File: src/rtl/bcd_mod_display_counter_pkg.sv
// Shared seven-segment definitions for the BCD display blocks: active-low {a,b,c,d,e,f,g}
// patterns, the blank code and the digit decoder.
package bcd_mod_display_counter_pkg;

    typedef logic [6:0] seg_t;

    localparam seg_t SEG_BLANK = 7'b111_1111;

    localparam seg_t SEG_TABLE [10] = '{
        7'b000_0001, 7'b100_1111, 7'b001_0010, 7'b000_0110, 7'b100_1100,
        7'b010_0100, 7'b010_0000, 7'b000_1111, 7'b000_0000, 7'b000_0100
    };

    // Non-decimal nibbles decode to blank.
    function automatic seg_t seg_decode(input logic [3:0] digit);
        seg_t seg;
        seg = SEG_BLANK;
        for (int i = 0; i < 10; i++) begin
            if (digit == 4'(i)) begin
                seg = SEG_TABLE[i];
            end
        end
        return seg;
    endfunction

endpackage

File: src/rtl/bcd_mod_display_counter_digit.sv
// One decade of the BCD counter: clear > load > increment, carry out when stepping past 9,
// and a flag comparing against this decade's digit of the terminal value.
module bcd_digit (
    input  logic       clk,
    input  logic       reset,
    input  logic       inc_in,
    input  logic       clear,
    input  logic       load,
    input  logic [3:0] load_val,
    input  logic [3:0] limit,
    output logic [3:0] digit,
    output logic       at_limit,
    output logic       carry_out
);

    logic [3:0] digit_q, digit_d;

    always_comb begin
        digit_d = digit_q;
        if (clear) begin
            digit_d = 4'd0;
        end else if (load) begin
            digit_d = load_val;
        end else if (inc_in) begin
            digit_d = (digit_q == 4'd9) ? 4'd0 : digit_q + 4'd1;
        end
    end

    always_ff @(posedge clk or posedge reset) begin
        if (reset) begin
            digit_q <= 4'd0;
        end else begin
            digit_q <= digit_d;
        end
    end

    assign digit     = digit_q;
    assign at_limit  = (digit_q == limit);
    assign carry_out = inc_in & (digit_q == 4'd9);

endmodule

File: src/rtl/bcd_mod_display_counter.sv
// Modulo-MOD BCD counter with prescaler, cascade carry, validated load and lap-hold display.
// Define LEADING_ZERO_BLANK_EN to blank leading zero digits above digit 0.
module bcd_mod_display_counter
    import bcd_mod_display_counter_pkg::*;
#(
    parameter int MOD      = 60,
    parameter int DIGITS   = 2,
    parameter int TICK_DIV = 50000000
) (
    input  logic                  clk,
    input  logic                  reset,
    input  logic                  enable,
    input  logic                  step_in,
    input  logic                  clear,
    input  logic                  load,
    input  logic [4*DIGITS-1:0]   load_bcd,
    input  logic                  hold,
    output logic [4*DIGITS-1:0]   value_bcd,
    output logic [7*DIGITS-1:0]   seg,
    output logic                  tc,
    output logic                  load_err
);

    localparam int PW = (TICK_DIV > 1) ? $clog2(TICK_DIV) : 1;
    localparam logic [PW-1:0] P_LAST = PW'(TICK_DIV - 1);

    logic [PW-1:0]       p_q, p_d;
    logic [7*DIGITS-1:0] seg_q, seg_d;
    logic                load_err_q, load_err_d;

    logic                qual, inc, inc_eff, at_max, wrap, digit_clear;
    logic                load_digits_ok, load_ok;
    int                  load_value;
    logic [DIGITS-1:0]   at_limit;
    logic [DIGITS-1:0]   upper_zero;
    logic [DIGITS:0]     inc_chain;
    logic [4*DIGITS-1:0] count;

    assign qual    = enable & step_in;
    assign inc     = qual & (p_q == P_LAST);
    // Any clear or load request in the cycle swallows the increment.
    assign inc_eff = inc & ~clear & ~load;
    assign at_max  = &at_limit;
    assign wrap    = inc_eff & at_max;
    assign digit_clear  = clear | wrap;
    assign inc_chain[0] = inc_eff;

    always_comb begin
        load_digits_ok = 1'b1;
        load_value     = 0;
        for (int i = DIGITS - 1; i >= 0; i--) begin
            if (load_bcd[4*i +: 4] > 4'd9) begin
                load_digits_ok = 1'b0;
            end
            load_value = load_value * 10 + int'(load_bcd[4*i +: 4]);
        end
        load_ok = load & ~clear & load_digits_ok & (load_value < MOD);
    end

    generate
        for (genvar gi = 0; gi < DIGITS; gi++) begin : g_digit
            localparam logic [3:0] LIMIT = 4'(((MOD - 1) / (10 ** gi)) % 10);
            bcd_digit u_digit (
                .clk       (clk),
                .reset     (reset),
                .inc_in    (inc_chain[gi]),
                .clear     (digit_clear),
                .load      (load_ok),
                .load_val  (load_bcd[4*gi +: 4]),
                .limit     (LIMIT),
                .digit     (count[4*gi +: 4]),
                .at_limit  (at_limit[gi]),
                .carry_out (inc_chain[gi+1])
            );
        end
    endgenerate

    wire unused_top_carry = inc_chain[DIGITS];

`ifdef LEADING_ZERO_BLANK_EN
    logic zero_run;
    // upper_zero[i]: digit i and everything above it are zero.
    always_comb begin
        upper_zero = '0;
        zero_run   = 1'b1;
        for (int i = DIGITS - 1; i >= 1; i--) begin
            zero_run      = zero_run & (count[4*i +: 4] == 4'd0);
            upper_zero[i] = zero_run;
        end
    end
`else
    assign upper_zero = '0;
`endif

    always_comb begin
        p_d = p_q;
        if (clear || load_ok) begin
            p_d = '0;
        end else if (qual) begin
            p_d = (p_q == P_LAST) ? '0 : p_q + 1'b1;
        end
        load_err_d = load & ~clear & ~load_ok;
        seg_d = seg_q;
        if (!hold) begin
            for (int i = 0; i < DIGITS; i++) begin
                seg_d[7*i +: 7] = upper_zero[i] ? SEG_BLANK : seg_decode(count[4*i +: 4]);
            end
        end
    end

    always_ff @(posedge clk or posedge reset) begin
        if (reset) begin
            p_q        <= '0;
            seg_q      <= {DIGITS{SEG_TABLE[0]}};
            load_err_q <= 1'b0;
        end else begin
            p_q        <= p_d;
            seg_q      <= seg_d;
            load_err_q <= load_err_d;
        end
    end

    assign value_bcd = count;
    assign seg       = seg_q;
    assign tc        = wrap;
    assign load_err  = load_err_q;

endmodule

File: config.mk
export PLATFORM = ihp-sg13g2
export DESIGN_NAME = bcd_mod_display_counter
export DESIGN_NICKNAME = d
export VERILOG_FILES = /design/src/rtl/bcd_mod_display_counter_pkg.sv /design/src/rtl/bcd_mod_display_counter_digit.sv /design/src/rtl/bcd_mod_display_counter.sv
export SDC_FILE = /design/constraint.sdc
export NUM_CORES = 1
export LEC_CHECK = 0
export BUFFER_PORTS_ARGS = -buffer_cell sg13g2_buf_4
export CORE_ASPECT_RATIO = 1.5
export CORE_MARGIN = 22
export CORE_UTILIZATION = 29
export CTS_CLUSTER_DIAMETER = 50
export DETAILED_ROUTE_END_ITERATION = 6
export SETUP_SLACK_MARGIN = 0.4
export SKIP_CTS_REPAIR_TIMING = 1
export SLEW_MARGIN = 20
export SYNTH_ARGS = -nofsm -noshare
export SYNTH_HDL_FRONTEND = slang
export SYNTH_SLANG_ARGS = --single-unit
File: constraint.sdc
create_clock -name clk -period 2.59 [get_ports clk]
set_input_delay 0.777 -clock clk [delete_from_list [all_inputs] [get_ports clk]]
set_output_delay 0.777 -clock clk [all_outputs]
set_load 0.01 [all_outputs]
==> results.txt <==
Vias - 2711
Mean Syn Cell Area - 15.1 um^2
core area - 17900 um^2
critical path fanouts, max - 3
CTS tree - done
drt total wl - 10700 um
YS warnings - 1
Metal3 usage - 0.0642
crit path DAT - 1.54 ns
CP Capture Type - primary output
placer congestion estimate - 0.532
RSZ-0062 raised after global routing - yes
die height - 209 um
clk_skew - 0.00378 ns
wire per inst - 25.4 um
Slew @ Worst Pin - 0.499 ns
initial drt markers - 152
# H-tree levels - 3
first-pass GRT wire length - 16800 um
total power - 1.78 mW
IO Pins - 39
clock-pin slew on the worst setup and hold paths - 0.03 ns
Total Routing Usage GR - 0.0457
initial antenna violation count - 0
final slew viol count - 0
setup TNS - 0 ns
r2r startpoint - p_q[0]$_DFFE_PP0P_
Clock Sinks - 49
PortBufs - 38
Via density - 6.47
Metal4 usage - 0.000281
Critical Path RT - 1.81 ns
r2r endpoint - p_q[15]$_DFFE_PP0P_
die extent in x - 154 um
Overflow after GRT - 0
max-fanout violation count - 0
VDD IR max - 0.00508 V
Metal2 Resource Use GR - 0.125
area grow syn2layout - 17.6%
Fin. Hold Viols - 0
fin crit share - 0.894
CTS root buf - buf_8
Skew-Pair Late Insertion Delay - 0.18 ns
status - completed
CTS max path bufs - 2
Startpoint Class - primary input
Detail Route Antenna Nets - 0
#FFs+latches synth - 49
Pleak - 755 nW
Max Freq - 432 MHz
Top FF cell, synth - dfrbpq_1
# rows - 43
post-route minimum period - 2.32 ns
detailed-route DRC error count - 0
TritonCTS buffer count - 9
hold endpoint - seg[12]$_DFFE_PP0N_
Reg2Reg Setup Slack - 0.82 ns
Distinct cells, synth - 34
Hold Path Depth - 2
antenna cells - 0
largest net degree at the start of global routing - 9
Final HPWL DP - 8490 um
Die ar. - 32300 um^2
Max-slew headroom - 0.801
Cells after Synth - 350
Starting Density - 0.296
Pwr Density - 287 nW/um^2
Hold Crit Start - seg[12]$_DFFE_PP0N_
vias in the first global route - 2570
Final setup viols - 0
GRT busiest layer - Metal2
# Taps - 0
share of cells above drive strength 1 - 0.148
max cap viols - 0
Pre-antenna DRT Iters - 4
fin nets - 429
Post-Syn Area - 5280 um^2
Worst Hold Class - register to register
register area share after synthesis - 0.455
R2R cell count - 7
Syn Nets - 365
critical path class - primary input to primary output
-- layer usage --
| metal | wire [um] | up-vias |
|---|---|---|
| Metal3 | 4320 | 85 |
| Metal4 | 415 | 0 |
| Metal1 | - | 1393 |
| Metal5 | 0 | - |
| Metal2 | 5930 | 1233 |
-- critical path: stages --
cell     delay, ns
buf_16        0.05
nand2_2       0.06
or3_2         0.19
nor4_2        0.18
nand2_2       0.09
nor2_2        0.09
buf_8         0.09
-- kinds of logic after synthesis --
logic type / Yosys count / synth area share
compound gates: 71 / 0.139
xor+xnor: 16 / 0.0440
buf+inv: 46 / 0.0612
flops: 49 / 0.455
mux: 6 / 0.0206
simple gates: 162 / 0.280
-- through the flow --
stage               cell area [um^2]  worst slack (ns)  cells  hold slack [ns]   util
floorplan                       5280             0.261    350            0.279      -
global placement                5890             0.242    402            0.282  0.330
detailed placement              5890             0.226    402            0.283  0.330
CTS                             6140             0.216    418            0.293  0.344
global route                    6210             0.200    419            0.309  0.347
finish                          6210             0.274    419            0.288  0.347
-- Yosys cell counts, drive strengths merged, types with 6 or more instances --
cell type | number | area [um^2]
a22oi | 10 | 108
nand2 | 31 | 232
a21oi | 19 | 183
inv | 29 | 160
nor4 | 12 | 152
xnor2 | 7 | 102
xor2 | 9 | 131
a221oi | 7 | 102
nand2b | 16 | 151
dfrbpq | 49 | 2400
a21o | 7 | 88.9
buf | 17 | 163
mux2 | 6 | 109
o21ai | 28 | 254
nand4 | 11 | 120
nor2b | 10 | 90.7
nand3 | 21 | 191
nor3 | 12 | 109
nor2 | 31 | 225
-- state kept, by name, summed over array words and instances (netlist names) --
signal and cells:
g_digit.u_digit.digit 8, p_q 26, seg 14, load_err 1
-- layout by cell type (no fill, tap or decap), types with 10 or more instances in the layout --
master and instances:
a21oi_1 17, a22oi_1 10, buf_1 32, buf_4 35, buf_8 11, dfrbpq_1 49, inv_1 35, nand2_1 28
nand2b_1 15, nand3_1 21, nand4_1 11, nor2_1 30, nor2b_1 10, nor3_1 12, nor4_1 10, o21ai_1 28
-- how the worst max path moves through the flow --
stage | start | to | slack (ns) | cells past startpoint
global placement | step_in | tc | 0.24 | 7
finish | enable | tc | 0.27 | 7
detailed placement | step_in | tc | 0.23 | 7
global route | enable | tc | 0.20 | 7
CTS | step_in | tc | 0.22 | 7
floorplan | step_in | tc | 0.26 | 5
-- where the power goes --
part	switching [mW]	internal (mW)	total, mW
combinational	0.110	0.105	0.215
clock	0.196	0.264	0.461
sequential	0.0228	1.08	1.10
-- area by class of cell --
type	instances	area, um^2
fill	1179	11700
multi-input combinational	255	2560
sequential	49	2400
timing repair buffer	70	833
clock buffer	9	212
inverter	29	160
clock inverter	7	38.1
Note: power is estimated with default switching activity, not from simulation.
